## src/rtl/encodelow_seq.sv

```systemverilog
// Registered 4-to-2 priority encoder for active-low strobes: synchronises each line,
// latches falling edges as pending events and hands them out one at a time over valid/ready.
`timescale 1ns/1ps
module encodelow_seq #(
  parameter int SYNC_STAGES = 2,
  parameter bit LOW_FIRST   = 1'b1
) (
  input  logic clk,
  input  logic rst_n,
  input  logic d0,
  input  logic d1,
  input  logic d2,
  input  logic d3,
  output logic s0,
  output logic s1,
  output logic valid,
  input  logic ready,
  output logic multi,
  output logic drop
);

  typedef enum logic {IDLE, PRESENT} state_t;

  logic [3:0]             line_in;
  logic [SYNC_STAGES-1:0] sync_q [4];
  logic [SYNC_STAGES-1:0] sync_d [4];
  logic [3:0]             synced;
  logic [3:0]             prev_q, prev_d;
  logic [3:0]             events;
  logic [3:0]             pending_q, pending_d;
  logic [3:0]             clear;
  logic [1:0]             sel;
  logic [1:0]             idx_q, idx_d;
  logic                   multi_q, multi_d;
  logic                   drop_q, drop_d;
  logic                   load;
  state_t                 state_q, state_d;

  assign line_in = {d3, d2, d1, d0};

  // Bit 0 of each chain takes the raw pin; the last bit is the synchronised view.
  always_comb begin
    for (int i = 0; i < 4; i++) begin
      sync_d[i] = {sync_q[i][SYNC_STAGES-2:0], line_in[i]};
      synced[i] = sync_q[i][SYNC_STAGES-1];
    end
    prev_d = synced;
    events = ~synced & prev_q;
  end

  always_comb begin
    sel = 2'd0;
    if (LOW_FIRST) begin
      for (int i = 3; i >= 0; i--) begin
        if (pending_q[i]) sel = 2'(i);
      end
    end else begin
      for (int i = 0; i < 4; i++) begin
        if (pending_q[i]) sel = 2'(i);
      end
    end
  end

  always_comb begin
    state_d = state_q;
    idx_d   = idx_q;
    multi_d = multi_q;
    clear   = 4'b0000;
    load    = 1'b0;
    case (state_q)
      IDLE: begin
        if (pending_q != 4'b0000) load = 1'b1;
      end
      PRESENT: begin
        if (ready) begin
          if (pending_q != 4'b0000) load = 1'b1;
          else state_d = IDLE;
        end
      end
      default: state_d = IDLE;
    endcase
    if (load) begin
      clear   = 4'b0001 << sel;
      idx_d   = sel;
      multi_d = (pending_q & ~clear) != 4'b0000;
      state_d = PRESENT;
    end
    // A new event on the line being delivered re-arms it rather than counting as a loss.
    drop_d    = |(events & pending_q & ~clear);
    pending_d = (pending_q & ~clear) | events;
  end

  always_ff @(posedge clk or negedge rst_n) begin
    if (!rst_n) begin
      for (int i = 0; i < 4; i++) sync_q[i] <= '1;
      prev_q    <= 4'b1111;
      pending_q <= 4'b0000;
      state_q   <= IDLE;
      idx_q     <= 2'd0;
      multi_q   <= 1'b0;
      drop_q    <= 1'b0;
    end else begin
      for (int i = 0; i < 4; i++) sync_q[i] <= sync_d[i];
      prev_q    <= prev_d;
      pending_q <= pending_d;
      state_q   <= state_d;
      idx_q     <= idx_d;
      multi_q   <= multi_d;
      drop_q    <= drop_d;
    end
  end

  assign s0    = idx_q[0];
  assign s1    = idx_q[1];
  assign valid = (state_q == PRESENT);
  assign multi = multi_q;
  assign drop  = drop_q;

endmodule

```

## config.mk

```make
export PLATFORM = ihp-sg13g2
export DESIGN_NAME = encodelow_seq
export DESIGN_NICKNAME = d
export VERILOG_FILES = /design/src/rtl/encodelow_seq.sv
export SDC_FILE = /design/constraint.sdc
export NUM_CORES = 1
export LEC_CHECK = 0
export BUFFER_PORTS_ARGS = -buffer_cell sg13g2_buf_2
export CAP_MARGIN = 10
export CORE_AREA = 18 18 81 84
export DETAILED_ROUTE_END_ITERATION = 6
export DIE_AREA = 0 0 99 102
export GPL_ROUTABILITY_DRIVEN = 1
export SYNTH_ARGS = -nofsm -noshare
export SYNTH_HDL_FRONTEND = slang
export SYNTH_SLANG_ARGS = --single-unit
```

## constraint.sdc

```tcl
create_clock -name clk -period 0.85 [get_ports clk]
set_input_delay 0.085 -clock clk [delete_from_list [all_inputs] [get_ports clk]]
set_output_delay 0.085 -clock clk [all_outputs]
set_load 0.02 [all_outputs]
```

==> results.md, run 1 <==
| Step | Parameter | Value |
| --- | --- | --- |
| timing | Total count of max-transition violations in the final report | 0 |
| placed design | Final estimated routing congestion in global placement | 0.4668 |
| pwr | Switching part of the total power | 0.1714 |
| timing | RSZ-0062 raised after global routing | no |
| synthesis | Synthesized netlist cell count | 65 |
| final layout | Layout cell share with drive strength beyond 1 | 0.2444 |
| synthesis | Area fraction of the dominant cell type after synthesis | 0.7223 |
| worst setup path | Critical Path Max Stage Delay | 0.24 ns |
| synthesis | Syn nets | 72 |
| grt | Wire length of the first global-routing pass | 3124 um |
| synthesis | Largest area contributor in the synthesized netlist | sg13g2_dfrbpq_1 |
| synthesis | Flops & latches, synth | 21 |
| worst setup path | End of the worst register-to-register path | drop |
| floorplan | Inserted tap cell count | 0 |
| floorplan | Std cell rows | 17 |
| floorplan | Die width | 99 um |
| timing | Final critical delay including setup and external delays | 0.7496 ns |
| grt | GR Util All Layers | 0.02952 |
| detailed routing | Average wire per standard cell | 19.63 um |
| worst setup path | Slowest cell on crit path | sg13g2_dfrbpq_1 |
| timing | Hold Violations, Final | 0 |
| outcome | Run status | completed |
| timing | Final cycle utilization of the critical path | 0.8819 |
| timing | Number of max-fanout violations in the final report | 0 |
| worst setup path | Critical-path cell list | nor2_2 > nand2_2 > o21ai_1 > nand4_1 |
| worst setup path | WS Path Type | flop to flop |
| floorplan | Area of the core | 4010 sq um |
| detailed routing | Final wirelength | 1767 um |
| worst setup path | Number of buffers and inverters on the critical path | 0 |
| clock tree | Maximum buffer depth of the clock tree | 2 |
| timing | Setup-failing EPs final | 0 |
| pwr | Maximum VDD drop | 4622 uV |
| detailed routing | Number of remaining DRC errors | 0 |
| detailed routing | Uppermost layer routed | Metal4 |
| pwr | Power spent charging and discharging nets | 0.3302 mW |
| final layout | Net total in the final layout | 96 |
| worst setup path | Data arrival time at the worst-slack endpoint | 0.82 ns |
| detailed routing | Count of antenna-violating nets left after detailed routing | 0 |
| grt | Number of antenna violations at the first check in global routing | 0 |
| pwr | Combinational cell fraction of total power | 0.086 |
| clock tree | Buffer type at the clock tree root | sg13g2_buf_2 |
| detailed routing | Count of vias placed by the detailed router | 484 |
| placed design | HPWL after detailed placement | 1273 um |
| detailed routing | Routed length on Metal3 | 793 um |
| detailed routing | Iteration-0 DRC Markers | 19 |
| pwr | Leakage dissipation | 154.3 nW |
| timing | Peak Freq | 1334 MHz |
| floorplan | I/O pin total | 12 |
| clock tree | Skew-Pair Late Insertion Delay | 0.19 ns |
| clock tree | Clock sink total | 21 |
| floorplan | Starting density of the core | 0.3552 |
| worst setup path | Data required time of the worst path | 0.92 ns |
| clock tree | Count of buffers added by post-CTS timing repair for setup | 0 |
| worst setup path | Top cell family by delay on the critical path | simple AND/OR/NAND/NOR gates |
| timing | Worst setup skew after layout | 0.004989 ns |
| timing | Worst rel slew slack | 0.9427 |
| timing | Post-route setup slack | 0.1004 ns |
| pwr | Internal power | 1.596 mW |
| placed design | Post-Place Worst Slack | 0.1139 ns |
| timing | Post-route setup TNS | 0 ns |
| final layout | Utilization of the core after routing | 0.4163 |
| final layout | Growth of design area from synthesis to finish | 17.20% |
| final layout | Multi-input combinational cell area | 357.4 sq um |
| grt | Maximum number of pins on one net before global-route repair | 9 |
| floorplan | Height of the chip | 102 um |
| placed design | Quantity of I/O buffers inserted on ports | 11 |
| final layout | Combined flip-flop and latch cell area | 1029 sq um |
| worst setup path | Kind of capture point of the worst setup path | flop |
| grt | Gr ovfl total | 0 |
| detailed routing | Detailed-routed wire length on Metal4 | 9 um |
| clock tree | CTS tree | done |
| detailed routing | First-pass detailed-route iteration total | 4 |
| detailed routing | Via density per instance | 5.378 |
| clock tree | Worst-path clk slew | 0.06 ns |
| worst setup path | Startpoint type of the worst setup path | flop |
| pwr | Relative contribution of the clock network to total power | 0.174 |
| flow run | Max-Cap Viols | 0 |
| detailed routing | Wl on Metal2 | 964 um |
| clock tree | Number of buffers created by CTS | 5 |
| worst setup path | Crit Reg-Reg Startpoint | pending_q[0] |
| synthesis | Post-synthesis instance area | 1424 sq um |
| worst setup path | FF-to-FF setup slack | 0.10 ns |
| pwr | Overall Power | 1.926 mW |
| worst setup path | Number of cells on the worst reg-to-reg path | 4 |
| synthesis | Yosys Warn Count | 1 |
| synthesis | Synthesized area per cell | 21.91 sq um |
| clock tree | Gates resized, CTS repair | 0 |
| pwr | PwrDens | 1154 nW/um^2 |
| clock tree | Post-CTS Hold Fix Bufs | 4 |
| grt | Via count of the first global-routing pass | 518 |
| floorplan | Die area | 10,100 sq um |
| timing | Worst hold slack across all endpoints | 0.1200 ns |
| final layout | Antenna diode instance count | 0 |
| worst setup path | CP Max Fanout | 7 |
| synthesis | Share of the yosys chip area belonging to registers | 0.7223 |
| synthesis | Biggest area contributors in the synthesized netlist | sg13g2_dfrbpq_1 (72%), sg13g2_o21ai_1 (4.5%), sg13g2_nor2b_1 (3.8%) |
| timing | Transition time of the tightest slew-check pin | 0.1437 ns |
| hold path | Worst min-delay path class | input pin to asynchronous set/reset pin |
| synthesis | Post-synth cell types | 19 |
| pwr | Share of total power in sequential cells | 0.740 |
| final layout | Total of fill cells in the finished design | 246 |
| clock tree | CTS HTree Levels | 2 |
-- worst reg2reg max path, delay by kind of cell, from the launching register on --
family	cells	stage delay, ns
AOI/OAI and AO/OA	1	0.10
DFF	1	0.24
and+or+nand+nor	3	0.29
-- power by group through the flow --
stage	Sequential, mW	Combinational [mW]	Clock, mW
detailed placement	1.45	0.157	0
finish	1.42	0.166	0.335
global route	1.43	0.187	0.386
CTS	1.42	0.169	0.347
global placement	1.44	0.155	0
floorplan	1.46	0.0778	0
-- Yosys cell counts --
cell type / count
sg13g2_nand2_1: 2
sg13g2_a21oi_1: 1
sg13g2_xnor2_1: 1
sg13g2_a21o_1: 2
sg13g2_a22oi_1: 2
sg13g2_inv_1: 7
sg13g2_nor2_2: 1
sg13g2_nand4_1: 1
sg13g2_and2_1: 1
sg13g2_dfrbpq_1: 21
sg13g2_nor2b_2: 1
sg13g2_or2_1: 2
sg13g2_nor2b_1: 6
sg13g2_nand3_1: 3
sg13g2_nand2b_1: 2
sg13g2_o21ai_1: 7
sg13g2_nand2b_2: 1
sg13g2_nor2_1: 3
sg13g2_nand2_2: 1
-- per-layer routing --
metal / up-vias / global-route usage
Metal5: - / 0
Metal4: 0 / 0
Metal3: 4 / 0.04571
Metal2: 205 / 0.07522
Metal1: 275 / -
-- stage by stage --
step	cell area [sq um]	cells
2_1_floorplan	1424	65
3_3_place_gp	1542	78
3_5_place_dp	1542	78
4_1_cts	1669	90
5_1_grt	1669	90
6_report	1669	90
-- sequential cells by signal, summed over array words and instances, names as in the netlist --
signal and cells:
drop 1, multi 1, pending_q 4, prev_q 4, idx_q 2, valid 1
prev_d 4, sync_d 4
-- cells by family after synthesis --
family,Yosys count,synth area share
AOI/OAI and AO/OA,12,0.08403
and+or+nand+nor,24,0.1567
DFF,21,0.7223
buffers and inverters,7,0.02675
xor gates and xnor gates,1,0.01019
-- cell type report --
class,count,area share
sequential,21,0.6163
multi-input combinational,37,0.2141
timing repair buffer,17,0.1098
clock buffer,5,0.02717
inverter,7,0.02283
clock inverter,3,0.009783
-- worst max-delay path by stage --
| stage | cells past startpoint | from | to |
|---|---|---|---|
| after global placement | 4 | pending_q[0] | drop |
| after detailed placement | 4 | pending_q[0] | drop |
| after global routing | 4 | valid | drop |
| after floorplan | 4 | valid | drop |
| after CTS | 4 | pending_q[0] | drop |
| final | 4 | pending_q[0] | drop |
-- cell usage in the layout, fill, tap and decap left out --
cell type / count
sg13g2_dfrbpq_1: 21
sg13g2_buf_2: 18
sg13g2_inv_1: 10
sg13g2_o21ai_1: 7
sg13g2_nor2b_1: 6
sg13g2_dlygate4sd3_1: 4
sg13g2_nand3_1: 3
sg13g2_nor2_1: 3
sg13g2_a21o_1: 2
sg13g2_nand2b_1: 2
sg13g2_nand2_1: 2
sg13g2_or2_1: 2
sg13g2_a22oi_1: 2
sg13g2_nand2b_2: 1
sg13g2_nor2_2: 1
sg13g2_nand2_2: 1
sg13g2_nor2b_2: 1
sg13g2_and2_1: 1
sg13g2_nand4_1: 1
sg13g2_xnor2_1: 1
sg13g2_a21oi_1: 1
Note: power is estimated with default switching activity, not from simulation.
==> run 2, diff against run 1 <==
--- a/config.mk
+++ b/config.mk
@@ -11,6 +11,7 @@
 export DETAILED_ROUTE_END_ITERATION = 6
 export DIE_AREA = 0 0 99 102
 export GPL_ROUTABILITY_DRIVEN = 1
+export SETUP_SLACK_MARGIN = 0.4
 export SYNTH_ARGS = -nofsm -noshare
 export SYNTH_HDL_FRONTEND = slang
 export SYNTH_SLANG_ARGS = --single-unit
==> constraint.sdc (replaced) <==
create_clock -name clk -period 0.85 [get_ports clk]
set_input_delay 0 -clock clk [delete_from_list [all_inputs] [get_ports clk]]
set_output_delay 0 -clock clk [all_outputs]
set_load 0.02 [all_outputs]
==> results.md, run 2 (synthesis results as in run 1) <==
| Step | Parameter | Value | Change |
| --- | --- | --- | --- |
| detailed routing | Via density per instance | 5.235 | -2.6% |
| final layout | Net total in the final layout | 108 | +13% |
| floorplan | Die width | 99 um | unchanged |
| timing | Worst setup skew after layout | 0.002890 ns | -0.002099 ns |
| detailed routing | Iteration-0 DRC Markers | 45 | +26 |
| pwr | PwrDens | 1091 nW/um^2 | -5.5% |
| final layout | Antenna diode instance count | 0 | unchanged |
| pwr | Maximum VDD drop | 5407 uV | +17% |
| detailed routing | First-pass detailed-route iteration total | 4 | unchanged |
| timing | Post-route setup TNS | 0 ns | unchanged |
| worst setup path | Data arrival time at the worst-slack endpoint | 0.80 ns | -0.02 ns |
| placed design | Final estimated routing congestion in global placement | 0.4548 | -2.6% |
| pwr | Combinational cell fraction of total power | 0.117 | +0.031 |
| worst setup path | Data required time of the worst path | 0.92 ns | about the same |
| hold path | Worst min-delay path class | input pin to asynchronous set/reset pin |  |
| worst setup path | Startpoint type of the worst setup path | flop |  |
| timing | Transition time of the tightest slew-check pin | 0.1174 ns | -0.02624 ns |
| final layout | Total of fill cells in the finished design | 235 | -4.5% |
| flow run | Max-Cap Viols | 0 | unchanged |
| floorplan | Inserted tap cell count | 0 | unchanged |
| worst setup path | Kind of capture point of the worst setup path | flop |  |
| pwr | Leakage dissipation | 147.6 nW | -4.4% |
| detailed routing | Count of vias placed by the detailed router | 534 | +10% |
| final layout | Layout cell share with drive strength beyond 1 | 0.3529 | +0.1085 |
| worst setup path | Slowest cell on crit path | sg13g2_dfrbpq_2 |  |
| placed design | Quantity of I/O buffers inserted on ports | 11 | unchanged |
| clock tree | Skew-Pair Late Insertion Delay | 0.19 ns | about the same |
| final layout | Leading cell types in the layout, fill and taps excluded | sg13g2_buf_2 (17), sg13g2_dfrbpq_1 (13), sg13g2_inv_1 (9), sg13g2_dfrbpq_2 (8), sg13g2_buf_1 (8) |  |
| worst setup path | CP Max Fanout | 4 | -3 |
| pwr | Internal power | 1.662 mW | +4.1% |
| worst setup path | Critical-path cell list | buf_2 > o21ai_1 > or2_1 > nand4_1 |  |
| floorplan | I/O pin total | 12 | unchanged |
| final layout | Most frequent standard cell in the layout excluding fill and tap cells | sg13g2_buf_2 |  |
| floorplan | Std cell rows | 17 | unchanged |
| final layout | Combined flip-flop and latch cell area | 1043 sq um | +1.4% |
| grt | Gr ovfl total | 0 | unchanged |
| grt | GR Util All Layers | 0.03233 | +0.002816 |
| grt | Maximum number of pins on one net before global-route repair | 9 | unchanged |
| pwr | Relative contribution of the clock network to total power | 0.168 | -0.006 |
| floorplan | Die area | 10,100 sq um | unchanged |
| timing | Final cycle utilization of the critical path | 0.8654 | -0.01643 |
| worst setup path | Top cell family by delay on the critical path | flip-flops |  |
| timing | Number of max-fanout violations in the final report | 0 | unchanged |
| timing | Final critical delay including setup and external delays | 0.7356 ns | -0.01397 ns |
| clock tree | Clock sink total | 21 | unchanged |
| final layout | Utilization of the core after routing | 0.4606 | +0.04434 |
| outcome | Run status | completed |  |
| detailed routing | Final wirelength | 2018 um | +14% |
| final layout | Growth of design area from synthesis to finish | 29.68% |  |
| floorplan | Height of the chip | 102 um | unchanged |
| detailed routing | Average wire per standard cell | 19.78 um | +0.77% |
| timing | Total count of max-transition violations in the final report | 0 | unchanged |
| worst setup path | Number of buffers and inverters on the critical path | 1 | +1 |
| grt | Wire length of the first global-routing pass | 3441 um | +10% |
| clock tree | CTS HTree Levels | 2 | unchanged |
| floorplan | Starting density of the core | 0.3552 | unchanged |
| timing | Peak Freq | 1359 MHz | +1.9% |
| timing | Worst rel slew slack | 0.9532 | +0.01046 |
| pwr | Share of total power in sequential cells | 0.716 | -0.024 |
| clock tree | Maximum buffer depth of the clock tree | 2 | unchanged |
| clock tree | CTS tree | done |  |
| worst setup path | WS Path Type | flop to flop |  |
| clock tree | Buffer type at the clock tree root | sg13g2_buf_2 |  |
| floorplan | Area of the core | 4010 sq um | unchanged |
| timing | Setup-failing EPs final | 0 | unchanged |
| timing | RSZ-0062 raised after global routing | yes |  |
| placed design | HPWL after detailed placement | 1226 um | -3.7% |
| timing | Hold Violations, Final | 0 | unchanged |
| final layout | Multi-input combinational cell area | 361.1 sq um | +1.0% |
| detailed routing | Number of remaining DRC errors | 0 | unchanged |
| clock tree | Worst-path clk slew | 0.06 ns | about the same |
| grt | Via count of the first global-routing pass | 565 | +9.1% |
| detailed routing | Count of antenna-violating nets left after detailed routing | 0 | unchanged |
| worst setup path | Critical Path Max Stage Delay | 0.22 ns | -0.02 ns |
| clock tree | Number of buffers created by CTS | 5 | unchanged |
| pwr | Switching part of the total power | 0.1753 | +0.003868 |
| pwr | Power spent charging and discharging nets | 0.3533 mW | +7.0% |
| grt | Number of antenna violations at the first check in global routing | 0 | unchanged |
==> run 2: cell count changes in the layout (fill, tap and decap cells not counted), sizes merged <==
cell  previous run  this run
buf             18        30
==> run 2: per-layer routing <==
metal,GRT usage,wire length [um],vias to the layer above
Metal1,-,-,300
Metal2,0.08181,1150,230
Metal3,0.05054,843,4
Metal4,0,24,0
Metal5,0,0,-
==> run 2: timing repair <==
item / CTS / global route
resized for setup: 7 / 2
pin swaps: 8 / 5
endpoints found under the hold margin: 4 / 0
hold buffers: 4 / 0
setup endpoints to repair: 14 / 14
setup buffers: 9 / 3
==> run 2: final timing paths <==
check	from	to	slack, ns	depth (start not counted)
max	pending_q[0]	drop	0.11	4
min	rst_n	prev_q[0]	0.05	1
max reg2reg	pending_q[0]	drop	0.11	4
min reg2reg	sync_d[3]	prev_d[2]	0.20	0
max in group asynchronous	rst_n	drop	0.60	2
min in group clk	ready	idx_q[0]	0.08	5
==> run 2: per-stage QoR <==
stage               instance area (sq um)  power [mW]  hold slack (ns)  cells  setup slack (ns)
finish                               1847       2.015          0.04608    102            0.1144
global route                         1847       2.091          0.03578    102           0.05882
CTS                                  1809       2.005          0.04132     99            0.1296
detailed placement                   1557       1.611           0.1091     78            0.1123
global placement                     1557       1.608           0.1078     78            0.1002
floorplan                            1439       1.543          0.05084     65            0.1540
==> run 2: area by class of cell <==
type / instances / area share
clock buffers: 5 / 0.02456
clock inverters: 3 / 0.008841
inverters: 7 / 0.02161
multi-input cells: 37 / 0.1955
flip-flops and latches: 21 / 0.5648
repair buffers: 29 / 0.1847
==> run 2: power groups by stage <==
stage	combinational, mW	clock [mW]	sequential [mW]
global placement	0.156	0	1.45
global route	0.258	0.386	1.45
CTS	0.216	0.353	1.44
floorplan	0.0791	0	1.46
finish	0.235	0.338	1.44
detailed placement	0.159	0	1.45
==> run 3, diff against run 2 <==
--- a/config.mk
+++ b/config.mk
@@ -5,11 +5,12 @@
 export SDC_FILE = /design/constraint.sdc
 export NUM_CORES = 1
 export LEC_CHECK = 0
+export ABC_AREA = 1
 export BUFFER_PORTS_ARGS = -buffer_cell sg13g2_buf_2
 export CAP_MARGIN = 10
-export CORE_AREA = 18 18 81 84
+export CORE_AREA = 25 25 88 91
 export DETAILED_ROUTE_END_ITERATION = 6
-export DIE_AREA = 0 0 99 102
+export DIE_AREA = 0 0 113 116
 export GPL_ROUTABILITY_DRIVEN = 1
 export SETUP_SLACK_MARGIN = 0.4
 export SYNTH_ARGS = -nofsm -noshare
==> results.md, run 3 <==
| Step | Parameter | Value | Change |
| --- | --- | --- | --- |
| outcome | Run status | completed |  |
| clock tree | Skew-Pair Late Insertion Delay | 0.19 ns | about the same |
| timing | Transition time of the tightest slew-check pin | 0.2155 ns | +0.09811 ns |
| detailed routing | Final wirelength | 2035 um | +0.84% |
| floorplan | Height of the chip | 116 um | +14% |
| timing | Hold Violations, Final | 0 | unchanged |
| placed design | Quantity of I/O buffers inserted on ports | 11 | unchanged |
| synthesis | Post-synthesis instance area | 1390 sq um | -2.4% |
| clock tree | Number of buffers created by CTS | 5 | unchanged |
| final layout | Growth of design area from synthesis to finish | 32.38% |  |
| clock tree | Clock sink total | 21 | unchanged |
| synthesis | Syn nets | 71 | -1.4% |
| timing | Worst setup skew after layout | 0.003544 ns | +0.0006541 ns |
| timing | Worst rel slew slack | 0.9140 | -0.03913 |
| final layout | Total of fill cells in the finished design | 233 | -0.85% |
| grt | Wire length of the first global-routing pass | 3312 um | -3.7% |
| synthesis | Synthesized netlist cell count | 64 | -1.5% |
| final layout | Net total in the final layout | 108 | unchanged |
| detailed routing | Average wire per standard cell | 19.95 um | +0.84% |
| placed design | Placed cell areas | 1517 sq um | -2.6% |
| grt | Via count of the first global-routing pass | 561 | -0.71% |
| detailed routing | Count of antenna-violating nets left after detailed routing | 0 | unchanged |
| timing | RSZ-0062 raised after global routing | yes |  |
| floorplan | Die area | 13,110 sq um | +30% |
| placed design | HPWL after detailed placement | 1395 um | +14% |
| detailed routing | Number of remaining DRC errors | 0 | unchanged |
| timing | Post-route setup slack | 0.1325 ns | +0.01813 ns |
| timing | Final critical delay including setup and external delays | 0.7175 ns | -0.01813 ns |
| final layout | Total non-filler cell area in the finished layout | 1840 sq um | -0.39% |
| timing | Post-route setup TNS | 0 ns | unchanged |
| floorplan | Std cell rows | 17 | unchanged |
| timing | Final cycle utilization of the critical path | 0.8441 | -0.02133 |
| synthesis | Flops & latches, synth | 21 | unchanged |
| floorplan | Die width | 113 um | +14% |
| timing | Total count of max-transition violations in the final report | 0 | unchanged |
| detailed routing | First-pass detailed-route iteration total | 4 | unchanged |
| floorplan | I/O pin total | 12 | unchanged |
| detailed routing | Via density per instance | 5.049 | -3.6% |
| hold path | Worst min-delay path class | input pin to flop |  |
| pwr | Maximum VDD drop | 4981 uV | -7.9% |
| final layout | Layout cell share with drive strength beyond 1 | 0.3431 | -0.009804 |
| worst setup path | Crit Reg-Reg Startpoint | pending_q[1] |  |
| grt | Gr ovfl total | 0 | unchanged |
| synthesis | Post-synth cell types | 13 | -6 |
| timing | Peak Freq | 1394 MHz | +2.5% |
| detailed routing | Count of vias placed by the detailed router | 515 | -3.6% |
| placed design | Final estimated routing congestion in global placement | 0.4957 | +9.0% |
| synthesis | Biggest area contributors in the synthesized netlist | sg13g2_dfrbpq_1 (74%), sg13g2_nand3_1 (3.9%), sg13g2_nand2_1 (3.7%) |  |
| pwr | Leakage dissipation | 148.8 nW | +0.83% |
| synthesis | Synth Flop Type | sg13g2_dfrbpq_1 |  |
| final layout | Leading cell types in the layout, fill and taps excluded | sg13g2_buf_2 (14), sg13g2_dfrbpq_1 (13), sg13g2_buf_1 (11), sg13g2_inv_1 (10), sg13g2_dfrbpq_2 (8) |  |
| grt | Number of antenna violations at the first check in global routing | 0 | unchanged |
| pwr | Overall Power | 1.976 mW | -1.9% |
| synthesis | Most frequent cell after synthesis | sg13g2_dfrbpq_1 |  |
| final layout | Combined flip-flop and latch cell area | 1043 sq um | unchanged |
| grt | GR Util All Layers | 0.02450 | -0.007831 |
| clock tree | Post-CTS Hold Fix Bufs | 4 | unchanged |
| placed design | Post-Place Worst Slack | 0.1397 ns | +0.02733 ns |
| clock tree | CTS tree | done |  |
| worst setup path | CP Max Fanout | 5 | +1 |
| worst setup path | WS Path Type | flop to flop |  |
| synthesis | Most instantiated cells after synthesis | sg13g2_dfrbpq_1 (21), sg13g2_inv_1 (7), sg13g2_nand2_1 (7) |  |
| final layout | Most frequent standard cell in the layout excluding fill and tap cells | sg13g2_buf_2 |  |
| worst setup path | Data arrival time at the worst-slack endpoint | 0.79 ns | about the same |
| floorplan | Area of the core | 4010 sq um | unchanged |
| worst setup path | Startpoint of the worst setup timing path | pending_q[1] |  |
| synthesis | Area fraction of the dominant cell type after synthesis | 0.7402 | +0.01788 |
| clock tree | Buffer type at the clock tree root | sg13g2_buf_2 |  |
| synthesis | Share of the yosys chip area belonging to registers | 0.7402 | +0.01788 |
| worst setup path | Data required time of the worst path | 0.92 ns | about the same |
| clock tree | Maximum buffer depth of the clock tree | 2 | unchanged |
| synthesis | Largest area contributor in the synthesized netlist | sg13g2_dfrbpq_1 |  |
| floorplan | Starting density of the core | 0.3466 | -0.008597 |
| timing | Number of max-fanout violations in the final report | 0 | unchanged |
| worst setup path | Kind of capture point of the worst setup path | flop |  |
| detailed routing | Iteration-0 DRC Markers | 39 | -13% |
| final layout | Antenna diode instance count | 0 | unchanged |
| timing | Setup-failing EPs final | 0 | unchanged |
| floorplan | Inserted tap cell count | 0 | unchanged |
| worst setup path | Startpoint type of the worst setup path | flop |  |
| hold path | Hold Startpoint | ready |  |
| flow run | Max-Cap Viols | 0 | unchanged |
| final layout | Multi-input combinational cell area | 337.5 sq um | -6.5% |
| synthesis | Synthesized area per cell | 21.72 sq um | -0.90% |
| final layout | Utilization of the core after routing | 0.4588 | -0.001809 |
| pwr | PwrDens | 1074 nW/um^2 | -1.6% |
| synthesis | Yosys Warn Count | 1 | unchanged |
| clock tree | Worst-path clk slew | 0.06 ns | about the same |
| grt | Maximum number of pins on one net before global-route repair | 9 | unchanged |
| clock tree | CTS HTree Levels | 2 | unchanged |
## run 3: layer usage
layer   GRT usage  wire, um  up-vias
Metal5          0         0        -
Metal4          0        49        0
Metal3    0.03975       915        9
Metal2    0.06013      1070      212
Metal1          -         -      294
## run 3: worst max-delay path: stages (launching register included)
cell,delay [ns]
sg13g2_dfrbpq_2,0.21
sg13g2_nor2_2,0.11
sg13g2_nand3_1,0.12
sg13g2_nand3_1,0.06
sg13g2_nand3_1,0.09
## run 3: area by class of cell
class / count / share of cell area
clock buffers: 5 / 0.02465
repair buffers: 30 / 0.1953
flip-flops and latches: 21 / 0.5671
multi-input cells: 36 / 0.1834
inverters: 7 / 0.02071
clock inverters: 3 / 0.008876
## run 3: through the flow
step | hold WS, ns | instances
after detailed placement | 0.1093 | 77
after global placement | 0.1092 | 77
after CTS | 0.02229 | 98
after floorplan | 0.05084 | 64
final | 0.01353 | 102
after global routing | -0.01002 | 102
## run 3: worst paths after layout
kind / end / slack, ns / cells past startpoint
setup / recovery: drop / 0.13 / 4
hold / removal: pending_q[0] / 0.01 / 4
setup reg to reg: drop / 0.13 / 4
hold reg to reg: prev_d[0] / 0.20 / 0
max in group asynchronous: prev_q[0] / 0.53 / 2
min in group asynchronous: sync_d[3] / 0.03 / 1
## run 3: what timing repair did
action                                  CTS  global route
resized for setup                         8             6
setup buffers                             9             4
pin swaps                                 4             2
hold endpoints to repair                  4             1
endpoints found under the setup margin   14            14
## run 3: cell families (layout without fill, tap and decap cells)
group / count (synthesis) / in the layout / synth area share
flops: 21 / 21 / 0.7402
compound gates: 9 / 9 / 0.06789
simple gates: 27 / 27 / 0.1645
buf+inv: 7 / 45 / 0.02742
## run 3: power by group
group | switching [mW] | internal [mW]
Combinational | 0.0953 | 0.130
Clock | 0.204 | 0.128
Sequential | 0.0302 | 1.39
Total | 0.329 | 1.65
